### src/rtl/pe_ctrl_param.sv
// rtl/pe_ctrl_param.sv - row-stationary PE controller: SPAD loads, MAC_CYC-cycle compute pass, psum drain
// Optional drain back-pressure counter enabled by defining PE_CTRL_PERF_EN.
module pe_ctrl_param #(
  parameter int MAC_CYC    = 4,
  parameter int IF_DEPTH   = 12,
  parameter int FILT_DEPTH = 256,
  parameter int PSUM_DEPTH = 32,
  parameter int P_W        = 5,
  parameter int Q_W        = 3,
  parameter int S_W        = 4
) (
  input  logic                          clk,
  input  logic                          rst,
  input  logic [P_W-1:0]                cfg_p,
  input  logic [Q_W-1:0]                cfg_q,
  input  logic [S_W-1:0]                cfg_s,
  input  logic                          load_i,
  input  logic                          load_f,
  input  logic                          start,
  input  logic                          drain_ready,
  output logic [$clog2(IF_DEPTH)-1:0]   ifmap_spad_addr,
  output logic [$clog2(FILT_DEPTH)-1:0] filt_spad_addr,
  output logic [$clog2(PSUM_DEPTH)-1:0] psum_spad_addr,
  output logic                          ifmap_spad_we,
  output logic                          filt_spad_we,
  output logic                          psum_spad_we,
  output logic                          reset_acc,
  output logic                          acc_in_psum_sel,
  output logic                          drain_valid,
  output logic                          busy,
  output logic                          compute_complete,
  output logic                          cfg_err,
  output logic [15:0]                   perf_stall_cnt
);
  localparam int IA_W = $clog2(IF_DEPTH);
  localparam int FA_W = $clog2(FILT_DEPTH);
  localparam int PA_W = $clog2(PSUM_DEPTH);
  localparam int PH_W = $clog2(MAC_CYC);
  localparam int RW   = P_W + Q_W + S_W;

  typedef enum logic [1:0] {IDLE, COMPUTE, DRAIN} state_t;
  state_t state, state_nxt;

  logic [IA_W-1:0] if_addr_q, if_addr, if_inc;
  logic [FA_W-1:0] f_addr_q, f_addr, f_inc;
  logic [P_W-1:0]  k_q, p_q;
  logic [RW-1:0]   r_q, rounds_m1;
  logic [PH_W-1:0] ph_q;
  logic            load_i_q, load_f_q, cfg_err_q, done_q;
  logic            start_acc, cfg_bad, start_ok, ph_last, k_last, r_last, beat;

  assign start_acc = (state == IDLE) && start && !load_i && !load_f;
  assign cfg_bad   = (cfg_p == '0) || (cfg_q == '0) || (cfg_s == '0) || (32'(cfg_p) > 32'(PSUM_DEPTH));
  assign start_ok  = start_acc && !cfg_bad;
  assign ph_last   = (ph_q == PH_W'(MAC_CYC - 1));
  assign k_last    = (k_q == p_q - P_W'(1));
  assign r_last    = (r_q == rounds_m1);
  assign beat      = (state == DRAIN) && drain_ready;
  assign if_inc    = (if_addr_q == IA_W'(IF_DEPTH - 1)) ? if_addr_q : if_addr_q + IA_W'(1);
  assign f_inc     = (f_addr_q == FA_W'(FILT_DEPTH - 1)) ? '0 : f_addr_q + FA_W'(1);

  assign busy             = (state != IDLE);
  assign ifmap_spad_addr  = if_addr;
  assign filt_spad_addr   = f_addr;
  // k doubles as the drain beat index, so it drives the psum address in both phases
  assign psum_spad_addr   = PA_W'(k_q);
  assign compute_complete = done_q;
  assign cfg_err          = cfg_err_q;

  always_ff @(posedge clk or negedge rst) begin
    if (!rst) state <= IDLE;
    else      state <= state_nxt;
  end

  always_comb begin
    state_nxt       = state;
    if_addr         = if_addr_q;
    f_addr          = f_addr_q;
    ifmap_spad_we   = 1'b0;
    filt_spad_we    = 1'b0;
    psum_spad_we    = 1'b0;
    reset_acc       = 1'b0;
    acc_in_psum_sel = 1'b0;
    drain_valid     = 1'b0;
    case (state)
      IDLE: begin
        ifmap_spad_we = load_i;
        filt_spad_we  = load_f;
        reset_acc     = load_i || load_f;
        if (load_i) if_addr = load_i_q ? if_inc : '0;
        if (load_f) f_addr  = load_f_q ? f_inc : '0;
        if (start_ok) state_nxt = COMPUTE;
      end
      COMPUTE: begin
        psum_spad_we = ph_last;
        reset_acc    = (ph_q == PH_W'(MAC_CYC - 2)) && (r_q == '0);
        if (ph_last && k_last && r_last) state_nxt = DRAIN;
      end
      DRAIN: begin
        acc_in_psum_sel = 1'b1;
        drain_valid     = 1'b1;
        if (drain_ready && k_last) state_nxt = IDLE;
      end
      default: state_nxt = IDLE;
    endcase
  end

  always_ff @(posedge clk or negedge rst) begin
    if (!rst) begin
      if_addr_q <= '0;
      f_addr_q  <= '0;
      k_q       <= '0;
      p_q       <= '0;
      r_q       <= '0;
      rounds_m1 <= '0;
      ph_q      <= '0;
      load_i_q  <= 1'b0;
      load_f_q  <= 1'b0;
      cfg_err_q <= 1'b0;
      done_q    <= 1'b0;
    end else begin
      load_i_q  <= load_i;
      load_f_q  <= load_f;
      cfg_err_q <= start_acc && cfg_bad;
      done_q    <= beat && k_last;
      case (state)
        IDLE: begin
          if_addr_q <= if_addr;
          f_addr_q  <= f_addr;
          if (start_ok) begin
            p_q       <= cfg_p;
            rounds_m1 <= RW'(cfg_q) * RW'(cfg_s) - RW'(1);
            if_addr_q <= '0;
            f_addr_q  <= '0;
            k_q       <= '0;
            r_q       <= '0;
            ph_q      <= '0;
          end
        end
        COMPUTE: begin
          if (ph_last) begin
            ph_q     <= '0;
            f_addr_q <= f_inc;
            if (k_last) begin
              k_q       <= '0;
              r_q       <= r_q + RW'(1);
              if_addr_q <= if_inc;
            end else begin
              k_q <= k_q + P_W'(1);
            end
          end else begin
            ph_q <= ph_q + PH_W'(1);
          end
        end
        DRAIN: begin
          if (drain_ready) begin
            if (k_last) begin
              k_q       <= '0;
              r_q       <= '0;
              if_addr_q <= '0;
              f_addr_q  <= '0;
            end else begin
              k_q <= k_q + P_W'(1);
            end
          end
        end
        default: ;
      endcase
    end
  end

`ifdef PE_CTRL_PERF_EN
  logic [15:0] stall_q;
  always_ff @(posedge clk or negedge rst) begin
    if (!rst)                                                 stall_q <= '0;
    else if (start_ok)                                        stall_q <= '0;
    else if ((state == DRAIN) && !drain_ready && (stall_q != 16'hFFFF)) stall_q <= stall_q + 16'd1;
  end
  assign perf_stall_cnt = stall_q;
`else
  assign perf_stall_cnt = '0;
`endif

endmodule

### config.mk
export PLATFORM = ihp-sg13g2
export DESIGN_NAME = pe_ctrl_param
export DESIGN_NICKNAME = d
export VERILOG_FILES = /design/src/rtl/pe_ctrl_param.sv
export SDC_FILE = /design/constraint.sdc
export NUM_CORES = 1
export LEC_CHECK = 0
export ABC_AREA = 1
export BUFFER_PORTS_ARGS = -buffer_cell sg13g2_buf_4
export CAP_MARGIN = 20
export CORE_ASPECT_RATIO = 1.4
export CORE_MARGIN = 17
export CORE_UTILIZATION = 45
export DETAILED_ROUTE_END_ITERATION = 8
export PLACE_DENSITY = 0.76
export SYNTH_ARGS = -nofsm -noshare
export SYNTH_HDL_FRONTEND = slang
export SYNTH_SLANG_ARGS = --single-unit
### constraint.sdc
create_clock -name clk -period 1.3 [get_ports clk]
set_clock_uncertainty 0.05 [all_clocks]
set_input_delay 0.13 -clock clk [delete_from_list [all_inputs] [get_ports clk]]
set_output_delay 0.13 -clock clk [all_outputs]
set_load 0.01 [all_outputs]
# Yosys cells after proc, flatten, opt, wreduce, memory -nomap -nowiden

Index checks and enable logic that the tools add are counted.

$add $sub $neg: 7
$mul: 1
Divide/modulo/power cells: 0
$lt $le $gt $ge: 0
Equal/unequal tests: 15
Shift-type cells: 0
Mux-type cells: 42
Bitwise operators: 0
Reduce and logical (&&, ||, !) cells: 32

Operators by type and width:

| kind                    | number |
|---|---|
| $mux W8                 | 8 |
| $mux W12                | 5 |
| $mux W4                 | 9 |
| $pmux W12 S3            | 1 |
| $pmux W8 S3             | 1 |
| $mux W5                 | 4 |
| $pmux W5 S3             | 1 |
| $add A12 B1 Y12 const B | 1 |
| $eq A12 B12 Y1          | 1 |
| $logic_not A12 Y1       | 1 |
| $ne A2 B2 Y1 const B    | 6 |
| $pmux W4 S3             | 1 |
| $logic_and A1 B1 Y1     | 11 |
| $mux W2                 | 5 |
| $add A8 B1 Y8 const B   | 1 |
| $eq A8 B8 Y1 const B    | 1 |
| $reduce_and A4 Y1       | 2 |
| $sub A7 B1 Y8 const B   | 1 |
| $mul A3 B4 Y7           | 1 |
| $eq A2 B2 Y1 const B    | 3 |
| $pmux W2 S3             | 1 |
| $reduce_and A6 Y1       | 1 |
| $add A5 B1 Y5 const B   | 1 |
| $eq A5 B5 Y1            | 1 |
| other kinds (20)        | 29 |

Bits in registers: 54
Latch bits: 0
Memory bits (writable): 0
Memory bits (read-only): 0
Input bits: 18
Word-level logic and storage cells: 109
Memories: 0

# Longest topological paths before layout

Gate-level depths: netlist of the first run.

Depth in word-level cells: 7
Depth in mapped cells: 14
Mapped depth without buffers: 14

# Least setup slack after synthesis of the first run

OpenSTA, ideal clock, no wires.

Path kind: register to register
Start point: register p_q[0]
End point: register r_q[6]
Setup time: 129 ps
Data arrival time: 1,188 ps
Slack: -67 ps
Cell stages (with the launch flop): 13
Clock period less this slack: 1,367 ps
Cell sequence: dfrbpq_1 -> nor2_2 -> nand2_2 -> xnor2_1 -> xnor2_1 -> nand4_1 -> nand2_1 -> nand2_2 -> nor2_2 -> inv_2 -> nor2_2 -> nand4_1 -> o21ai_1

Cells in the longest elaborated chain, start to end: 4
Elaborated cells on any way between the ends: 5
Classes of those cells: 1 x add/sub; 3 x eq/ne; 1 x reduce/logical

Ends and longest elaborated chain:

| what                                   | RTL line | text |
|---|---|---|
| start, declared                        | 46       | `logic [P_W-1:0] k_q, p_q;` |
| start signal, assigned                 | 131      | `p_q <= cfg_p;` |
| $sub A5 B1 Y5 (*)                      | 56       | `assign k_last = (k_q == p_q - P_W'(1));` |
| $eq A5 B5 Y1 (*)                       | 56       |  |
| $ne A2 B2 Y1 (no source line)          | --       |  |
| $reduce_and A6 Y1 (no source line) (*) | --       |  |
| end signal, assigned                   | 146      | `r_q <= r_q + RW'(1);` |
| end, declared                          | 47       | `logic [RW-1:0] r_q, rounds_m1;` |

Every way passes the cells marked *; elsewhere a longest branch is shown, timed or not.
A chain may end at the register's enable or synchronous reset.

# Final worst setup path of the first run

Start point: register f_addr_q[1]
End point: register f_addr_q[7]

Cells in the longest elaborated chain, start to end: 7
Elaborated cells on any way between the ends: 9
Classes of those cells: 1 x add/sub; 1 x eq/ne; 7 x mux

Ends and longest elaborated chain:

| what                                                 | RTL line | text |
|---|---|---|
| start, declared                                      | 45       | `logic [FA_W-1:0] f_addr_q, f_addr, f_inc;` |
| start signal, assigned                               | 129      | `f_addr_q <= f_addr;` |
| start signal, assigned                               | 143      | `f_addr_q <= f_inc;` |
| $add A8 B1 Y8 / $eq A8 B8 Y1 (equally long branches) | 60       | `assign f_inc = (f_addr_q == FA_W'(FILT_DEPTH - 1)) ? '0 : f_addr_q + FA_W'(1);` |
| $mux W8 (*)                                          | 60       |  |
| $mux W8 (2 in a row)                                 | 91       | `if (load_f) f_addr = load_f_q ? f_inc : '0;` |
| $mux W8                                              | 85       | `case (state)` |
| $mux W8                                              | 130      | `if (start_ok) begin` |
| $pmux W8 S3 (*)                                      | 126      | `case (state)` |

Every way passes the cells marked *; elsewhere a longest branch is shown, timed or not. The select of a mux whose other input is x is not followed.

==> results of run 1 <==
## per-layer routing
metal   vias to the layer above  GRT usage  wire length [um]
Metal5                        -          0                 0
Metal4                        0   0.006044               876
Metal3                      172     0.1039              4699
Metal2                     1508     0.2211              7502
Metal1                     1833          -                 -
## worst max-delay path, delay by kind of cell, from the launching register on
family          cells  cell delay, ns
simple gates        6            0.45
buf+inv             5            0.35
compound gates      3            0.24
flops               1            0.20
xor+xnor            1            0.10
## power groups by stage
stage / clock [W] / sequential, W / combinational [W]
floorplan: 0 / 0.00282 / 0.00142
global placement: 0 / 0.00279 / 0.00247
detailed placement: 0 / 0.00280 / 0.00255
CTS: 0.000634 / 0.00278 / 0.00294
global route: 0.000706 / 0.00282 / 0.00357
finish: 0.000623 / 0.00279 / 0.00329
## cell type report
type | instances | share of cell area
multi-input combinational | 299 | 0.3659
sequential | 50 | 0.3037
timing repair buffer | 201 | 0.2525
inverter | 58 | 0.04250
clock buffer | 10 | 0.01700
tie | 16 | 0.01431
clock inverter | 6 | 0.004026
## stage by stage
step	cells	instance area, sq um	hold slack (ns)
finish	640	8112	0.05120
global route	640	8112	0.02168
floorplan	446	5884	0.1122
global placement	571	7171	0.1860
CTS	628	7853	0.03821
detailed placement	571	7171	0.1883
## cells in the mapped netlist (6+ instances only)
| master | instances |
|---|---|
| nor3_1 | 9 |
| buf_1 | 22 |
| a21oi_1 | 23 |
| nor2_1 | 30 |
| xnor2_1 | 23 |
| o21ai_1 | 47 |
| nor2_2 | 7 |
| nand4_1 | 8 |
| dfrbpq_1 | 50 |
| nand2b_1 | 7 |
| nand3_1 | 15 |
| nor2b_1 | 6 |
| inv_1 | 57 |
| xor2_1 | 11 |
| a22oi_1 | 13 |
| nand2_1 | 81 |
## registers in the layout, indices dropped and copies added, names as in the netlist
| register | count |
|---|---|
| cfg_err | 1 |
| compute_complete | 1 |
| f_addr_q | 8 |
| if_addr_q | 4 |
| load_f_q | 1 |
| load_i_q | 1 |
| p_q | 5 |
| ph_q | 2 |
| psum_spad_addr | 5 |
| r_q | 12 |
| rounds_m1 | 8 |
| state | 2 |
## worst max-delay path by stage
stage                              to  depth (start not counted)  slack, ns        start
CTS                 filt_spad_addr[7]                         11      -0.18  f_addr_q[1]
detailed placement             r_q[2]                         12      -0.15       p_q[1]
finish                    f_addr_q[7]                         15      -0.22  f_addr_q[1]
global placement               r_q[6]                         12      -0.08       p_q[1]
floorplan                      r_q[6]                         12      -0.06       p_q[0]
global route              f_addr_q[7]                         15      -0.33  f_addr_q[0]
## cell families after synthesis
kind of cell    after synthesis  synth area share
compound gates               86            0.1421
xor+xnor                     34           0.08576
mux                           1          0.003153
buf+inv                      81           0.08450
simple gates                178            0.2576
flops                        50            0.4256
other cells                   1          0.001261
## cells in the final DEF, fill, tap and decap left out, types with 3 or more instances in the layout
| master | n |
|---|---|
| nor2_1 | 22 |
| nand2_1 | 60 |
| nand2b_1 | 6 |
| buf_1 | 122 |
| buf_8 | 12 |
| nor2b_1 | 5 |
| xnor2_1 | 23 |
| nand3b_1 | 3 |
| nand3_1 | 15 |
| a21oi_2 | 5 |
| dfrbpq_1 | 42 |
| o21ai_1 | 47 |
| a21oi_1 | 18 |
| buf_4 | 56 |
| buf_2 | 19 |
| nor3_1 | 7 |
| inv_1 | 52 |
| nor3_2 | 3 |
| nor2_2 | 15 |
| nand4_1 | 8 |
| dfrbpq_2 | 8 |
| tielo | 16 |
| xor2_1 | 11 |
| a22oi_1 | 13 |
| nand2_2 | 25 |
| inv_2 | 10 |
## repair_timing
item / 4_1_cts / 5_1_grt
hold endpoints to repair: 2 / 0
endpoints found under the setup margin: 39 / 55
resized for setup: 46 / 49
pin swaps: 26 / 32
hold buffers: 2 / 0
setup buffers: 41 / 30
==> metrics.cfg, run 1 <==
[setup_path]
worstPathMaxFanout = 2
crit_slowest_cell = dfrbpq_2
path_cells = nand2_2 > nor2_2 > inv_2 > nor2_2 > inv_2 > nor3_2 > nand2_2 > xnor2_1 > nand2_1 > o21ai_1 > buf_1 > buf_1 > buf_1 > a22oi_1 > o21ai_1
startpoint_type = register
crit_path_max_incr_delay_ns = 0.20
path_common_cell = buf_1
end_kind = register
r2r_start = f_addr_q[1]
critPathArrivalTime_ns = 1.59
ff2ff_setup_slack_ns = -0.22
r2r-end = f_addr_q[7]
critical_path_class = reg -> reg
cp.required_ns = 1.36
reg2reg_depth = 15

[drt]
drtIter0Drc = 193
wl_per_cell_um = 20.43
first_pass_iters = 4
drc = 0
ant_nets = 0
drt-total-wl_um = 13080
vias_per_cell = 5.489
vias = 3513

[sta]
drv_fanout = 0
finalSetupViolCount = 37
timing.slew.headroom = 0.9206
rsz0062_at_grt = yes
post-route-period-util = 1.173
worst_pin_slew_ns = 0.1991
layout_min_cycle_time_ns = 1.525
final-max-slew-violation-count = 0
clock.fmax_ghz = 0.6559
tns_ns = -4.049
worst_slack_ns = -0.2247
hold_viol = 0

[floorplan]
num_io_pins = 60
die_h_um = 167.8
die-area_sq_um = 21740
coreArea_sq_um = 12210
initial_utilization = 0.4712
rows = 34
taps = 0
dieWidth_um = 129.6

[logic_synthesis]
ys_seq_area_frac = 0.4256
synth_area_leaders = dfrbpq_1, nand2_1, o21ai_1
synth.distinct_cells = 31
synth_warnings = 1
ys_seq_elements = 50
syn_avg_cell_area_sq_um = 13.35
synth_top_flop_cell = dfrbpq_1
yosysTopAreaCell = dfrbpq_1
synth_top_area_share = 0.4256
netlist_instances = 431
netlist_area_sq_um = 5755

[power]
ir_drop_v = 0.005550
p_leak_nw = 314.2
p_comb_frac = 0.490
p_seq_frac = 0.417
p_int_w = 0.004474
p_sw_w = 0.002228
clockPowerShare = 0.093
power_density_nw_per_um2 = 826.2
power_w = 0.006702
swShare = 0.3324

[cells_and_area]
finish.utilization = 0.6641
fill_cells = 604
num-nets-final = 653
syn_to_final_growth_pct = 40.95
multi_input_area_sq_um = 2968
seq_area_sq_um = 2464
drive_above_1_share = 0.2484
antenna_cells = 0

[outcome]
status = finished with violations
failed_checks = setup timing

[global_route]
grt_first_pass_wirelength_um = 19890
grt_pass1_vias = 3308
grt_overflow = 0
antenna_found_initial = 0
grt_max_degree = 9
grt.total_usage = 0.07989

[clock_tree]
cts_sinks = 50
clk_pin_slew_ns = 0.05
tritoncts = done
cts-root-buf = buf_4
clkLatencyLatePin_ns = 0.24
cts.path.max_buffers = 2
cts_buffers = 9
h-tree-depth = 3

[placement]
io_buffers = 43
gp_congestion = 0.5067
dp_slack_ns = -0.1506
post-dp-hpwl_um = 9289

[run]
maxCapViolations = 0

[hold_path]
holdCritPathClass = in -> async

Note: power is estimated with default switching activity, not from simulation.
==> inputs of run 2 (changes only) <==
--- a/config.mk
+++ b/config.mk
@@ -10,9 +10,9 @@
 export CAP_MARGIN = 20
 export CORE_ASPECT_RATIO = 1.4
 export CORE_MARGIN = 17
-export CORE_UTILIZATION = 45
+export CORE_UTILIZATION = 25
 export DETAILED_ROUTE_END_ITERATION = 8
-export PLACE_DENSITY = 0.76
+export PLACE_DENSITY = 0.5
 export SYNTH_ARGS = -nofsm -noshare
 export SYNTH_HDL_FRONTEND = slang
 export SYNTH_SLANG_ARGS = --single-unit
==> metrics.cfg, run 2 (same netlist as run 1, synthesis figures left out) <==
[cells_and_area]
mostFrequentLayoutCell = buf_1
largest_reg_flops = 12
drive_above_1_share = 0.2281
mostFrequentLayoutCells = buf_1, nand2_1, inv_1
biggestRegsByFlops = r_q: 12 flops, f_addr_q: 8 flops, rounds_m1: 8 flops
top_register = r_q
final_cells = 627
stdcell_area_sq_um = 8087
syn_to_final_growth_pct = 40.51
finish.utilization = 0.3643
num-nets-final = 640
antenna_cells = 0

[hold_path]
holdCritPathClass = in -> async

[floorplan]
coreArea_sq_um = 22200
taps = 0
num_io_pins = 60
initial_utilization = 0.2592
die-area_sq_um = 34640
rows = 46
die_h_um = 213.5
dieWidth_um = 162.2

[drt]
drtIter0Drc = 157
ant_nets = 0
vias = 3225
drc = 0
drt-total-wl_um = 12290
wl_per_cell_um = 19.61
vias_per_cell = 5.144
first_pass_iters = 4

[clock_tree]
cts_sinks = 50
clkLatencyLatePin_ns = 0.18
cts_buffers = 9
cts-root-buf = buf_8
h-tree-depth = 3
tritoncts = done
cts.path.max_buffers = 2
clk_pin_slew_ns = 0.03

[placement]
dpl_cell_area_sq_um = 7234
place_inst = 580
dp_slack_ns = -0.1538
post-dp-hpwl_um = 9643
gp_congestion = 0.4989
io_buffers = 43

[power]
ir_drop_v = 0.007252
power_density_nw_per_um2 = 865.1
p_leak_nw = 914.8
power_w = 0.006996

[global_route]
grt_overflow = 0
grt_max_degree = 9
grt_first_pass_wirelength_um = 19870
grt.total_usage = 0.04934
antenna_found_initial = 0
grt_pass1_vias = 3325

[outcome]
status = finished with violations
failed_checks = setup timing

[setup_path]
worstPathMaxFanout = 4
critPathArrivalTime_ns = 1.42
cp.required_ns = 1.30
end_kind = register
critical_path_class = reg -> reg
startpoint_type = register

[sta]
hold_viol = 0
worst_pin_slew_ns = 0.2334
post-route-period-util = 1.093
worst_slack_ns = -0.1213
layout_min_cycle_time_ns = 1.421
clock.fmax_ghz = 0.7036
finalSetupViolCount = 26
final-max-slew-violation-count = 0
rsz0062_at_grt = yes
timing.slew.headroom = 0.9069
drv_fanout = 0

[run]
maxCapViolations = 0

run 2: cell types whose count changed in the layout (fill, tap and decap cells not counted), sizes merged:
cell	delta
buf	-13
run 2: repair_timing:
item                                    CTS  global route
pin swaps                                17            31
hold buffers                              2             0
endpoints found under the hold margin     2             0
resized for setup                        31            46
endpoints found under the setup margin   39            49
setup buffers                            18            19
run 2: area by class of cell:
class / count / area (sq um)
clock buffers: 10 / 219.5
clock inverters: 6 / 32.66
fillers: 1503 / 14110
inverters: 58 / 332.0
multi-input cells: 299 / 2967
flip-flops and latches: 50 / 2466
tie cells: 16 / 116.1
repair buffers: 188 / 1954
run 2: worst max-delay path, cell delays in order (launching register included):
cell	delay, ns
dfrbpq_2	0.19
nor2_2	0.07
nand2_2	0.07
xnor2_1	0.09
xnor2_1	0.10
nand4_1	0.12
nand2_1	0.08
nand2_2	0.06
nor2_2	0.07
inv_2	0.05
buf_1	0.08
buf_1	0.07
a21oi_2	0.10
a22oi_1	0.09
run 2: power by group:
group          internal [W]  switching [W]
Combinational       0.00163        0.00162
Sequential          0.00265       0.000164
Clock              0.000532       0.000402
run 2: worst paths after layout:
check | startpoint | to | slack [ns] | depth (start not counted)
max | p_q[1] | r_q[11] | -0.12 | 13
min | rst | load_i_q | 0.1 | 1
max reg2reg | p_q[1] | r_q[11] | -0.12 | 13
min reg2reg | f_addr_q[3] | f_addr_q[3] | 0.24 | 2
max in group asynchronous | rst | r_q[11] | 0.73 | 3
min in group clk | cfg_p[0] | p_q[0] | 0.15 | 4
run 2: layer usage:
layer	GRT usage	wire length [um]	part of all wire	vias up
Metal1	-	-	-	1795
Metal2	0.1281	6907	0.56	1395
Metal3	0.07518	5250	0.43	33
Metal4	0	126	0.010	2
Metal5	0	10	0.00081	-
run 2: through the flow:
step	hold slack [ns]	TNS, ns
final	0.09984	-1.559
after global routing	0.08465	-6.066
after CTS	0.09350	-1.869
after detailed placement	0.1881	-2.525
after global placement	0.1856	-2.116
after floorplan	0.1122	-0.3385
==> inputs of run 3 (changes only) <==
--- a/config.mk
+++ b/config.mk
@@ -8,10 +8,11 @@
 export ABC_AREA = 1
 export BUFFER_PORTS_ARGS = -buffer_cell sg13g2_buf_4
 export CAP_MARGIN = 20
-export CORE_ASPECT_RATIO = 1.4
+export CORE_ASPECT_RATIO = 0.6
 export CORE_MARGIN = 17
 export CORE_UTILIZATION = 25
 export DETAILED_ROUTE_END_ITERATION = 8
+export HOLD_SLACK_MARGIN = 0.15
 export PLACE_DENSITY = 0.5
 export SYNTH_ARGS = -nofsm -noshare
 export SYNTH_HDL_FRONTEND = slang
==> metrics.cfg, run 3 (same netlist as run 1, synthesis figures left out) <==
[drt]
vias_per_cell = 5.179
drc = 0
ant_nets = 0
wl_per_cell_um = 20.66
metal4_wirelength_um = 166
wl_metal3_um = 6173
first_pass_iters = 4
vias = 3377
drtIter0Drc = 110
drt-total-wl_um = 13470
wirelength_metal2_um = 7133

[global_route]
grt_pass1_vias = 3512
grt_max_degree = 9
grt.total_usage = 0.05068
grt_overflow = 0
grt_first_pass_wirelength_um = 21230
antenna_found_initial = 0

[power]
power_density_nw_per_um2 = 822.5
p_comb_frac = 0.472
swShare = 0.3186
clockPowerShare = 0.131
p_seq_frac = 0.397
p_sw_w = 0.002244
power_w = 0.007044
ir_drop_v = 0.01014
p_leak_nw = 904.9
p_int_w = 0.004799

[sta]
clock.fmax_ghz = 0.6538
worst_slack_ns = -0.2296
rsz0062_at_grt = yes
final-max-slew-violation-count = 0
drv_fanout = 0
timing.slew.headroom = 0.9104
layout_min_cycle_time_ns = 1.530
hold_viol = 0
post-route-period-util = 1.177
finalSetupViolCount = 34
worst_pin_slew_ns = 0.2246

[clock_tree]
cts_buffers = 9
tritoncts = done
clkLatencyLatePin_ns = 0.17
cts-root-buf = buf_8
clk_pin_slew_ns = 0.03
cts_sinks = 50
h-tree-depth = 3
cts.path.max_buffers = 2

[cells_and_area]
top_register = r_q
antenna_cells = 0
mostFrequentLayoutCell = buf_1
final_cells = 652
finish.utilization = 0.3866
syn_to_final_growth_pct = 48.80
biggestRegsByFlops = r_q: 12 flops, f_addr_q: 8 flops, rounds_m1: 8 flops
mostFrequentLayoutCells = buf_1, nand2_1, inv_1
drive_above_1_share = 0.2347
largest_reg_flops = 12
num-nets-final = 666

[hold_path]
holdCritPathClass = in -> reg
whs_path_depth = 4
hp-start = cfg_p[0]
min_to = p_q[0]

[floorplan]
num_io_pins = 60
die_h_um = 151.5
die-area_sq_um = 34830
coreArea_sq_um = 22150
rows = 30
initial_utilization = 0.2598
dieWidth_um = 229.9
taps = 0

[placement]
post-dp-hpwl_um = 10460
place_inst = 590
gp_congestion = 0.4434
dp_slack_ns = -0.2023
io_buffers = 43

[setup_path]
ff2ff_setup_slack_ns = -0.23
path_common_cell = nor2_2
path_cells = nor2_2 > nand2_2 > xnor2_1 > xnor2_1 > nand4_1 > nand2_1 > nand2_2 > nor2_2 > inv_4 > nor2_2 > nand3b_1 > o21ai_1
critPathArrivalTime_ns = 1.52
critical_path_class = reg -> reg
crit_slowest_cell = dfrbpq_2
r2r-end = r_q[10]
end_kind = register
cp.required_ns = 1.29
crit_path_max_incr_delay_ns = 0.19
reg2reg_depth = 12
r2r_start = p_q[1]
worstPathMaxFanout = 7
startpoint_type = register

[run]
maxCapViolations = 0

[outcome]
failed_checks = setup timing
status = finished with violations

run 3: cell count changes in the layout (fill, tap and decap cells not counted), moves of 2 or more:
cell	change
buf_4	-5
buf_8	+6
nand2_2	+4
dlygate4sd3_1	+3
dfrbpq_2	-4
nand2_1	-4
inv_1	-2
nor2_1	-5
buf_1	+18
buf_16	+5
dfrbpq_1	+4
nor2_2	+5
buf_2	-2
run 3: layer usage:
| layer | track usage | vias to the layer above | part of all wire |
|---|---|---|---|
| Metal5 | 0 | - | 0 |
| Metal4 | 0 | 0 | 0.012 |
| Metal3 | 0.09144 | 33 | 0.46 |
| Metal2 | 0.1129 | 1485 | 0.53 |
| Metal1 | - | 1859 | - |
run 3: worst max-delay path: cells and delay by family (launching register included):
family | cells | cell delay, ns
simple gates | 8 | 0.84
flops | 1 | 0.19
buf+inv | 1 | 0.05
xor+xnor | 2 | 0.21
compound gates | 1 | 0.06
run 3: timing repair:
item / in CTS / in global routing
resized for setup: 37 / 68
endpoints found under the hold margin: 8 / 0
pin swaps: 22 / 43
hold buffers: 5 / 0
setup buffers: 23 / 47
cloned: 0 / 0
endpoints found under the setup margin: 45 / 57
run 3: per-stage QoR:
step	hold slack [ns]	cell area (sq um)	TNS (ns)
2_1_floorplan	0.1122	5884	-0.3385
3_3_place_gp	0.1938	7301	-3.466
3_5_place_dp	0.1949	7301	-4.436
6_report	0.1654	8564	-4.208
5_1_grt	0.1623	8564	-8.853
4_1_cts	0.1567	7931	-4.683
run 3: final cells by class:
| class | count | area [sq um] |
|---|---|---|
| clock buffers | 9 | 212.3 |
| clock inverters | 6 | 32.66 |
| fillers | 1429 | 13590 |
| inverters | 58 | 339.3 |
| multi-input cells | 299 | 2986 |
| flip-flops and latches | 50 | 2459 |
| tie cells | 16 | 116.1 |
| repair buffers | 214 | 2419 |
run 3: worst max-delay path by stage:
stage / slack (ns) / end / start
after floorplan: -0.06 / r_q[6] / p_q[0]
after global routing: -0.36 / r_q[10] / p_q[1]
final: -0.23 / r_q[10] / p_q[1]
after CTS: -0.21 / r_q[10] / p_q[1]
after global placement: -0.15 / r_q[6] / p_q[1]
after detailed placement: -0.20 / r_q[10] / p_q[1]
run 3: power by group through the flow:
stage          clock, W  sequential (W)  combinational, W
2_1_floorplan         0         0.00282           0.00142
3_3_place_gp          0         0.00281           0.00262
3_5_place_dp          0         0.00281           0.00264
4_1_cts        0.000938         0.00280           0.00306
5_1_grt        0.000999         0.00283           0.00370
6_report       0.000920         0.00280           0.00333
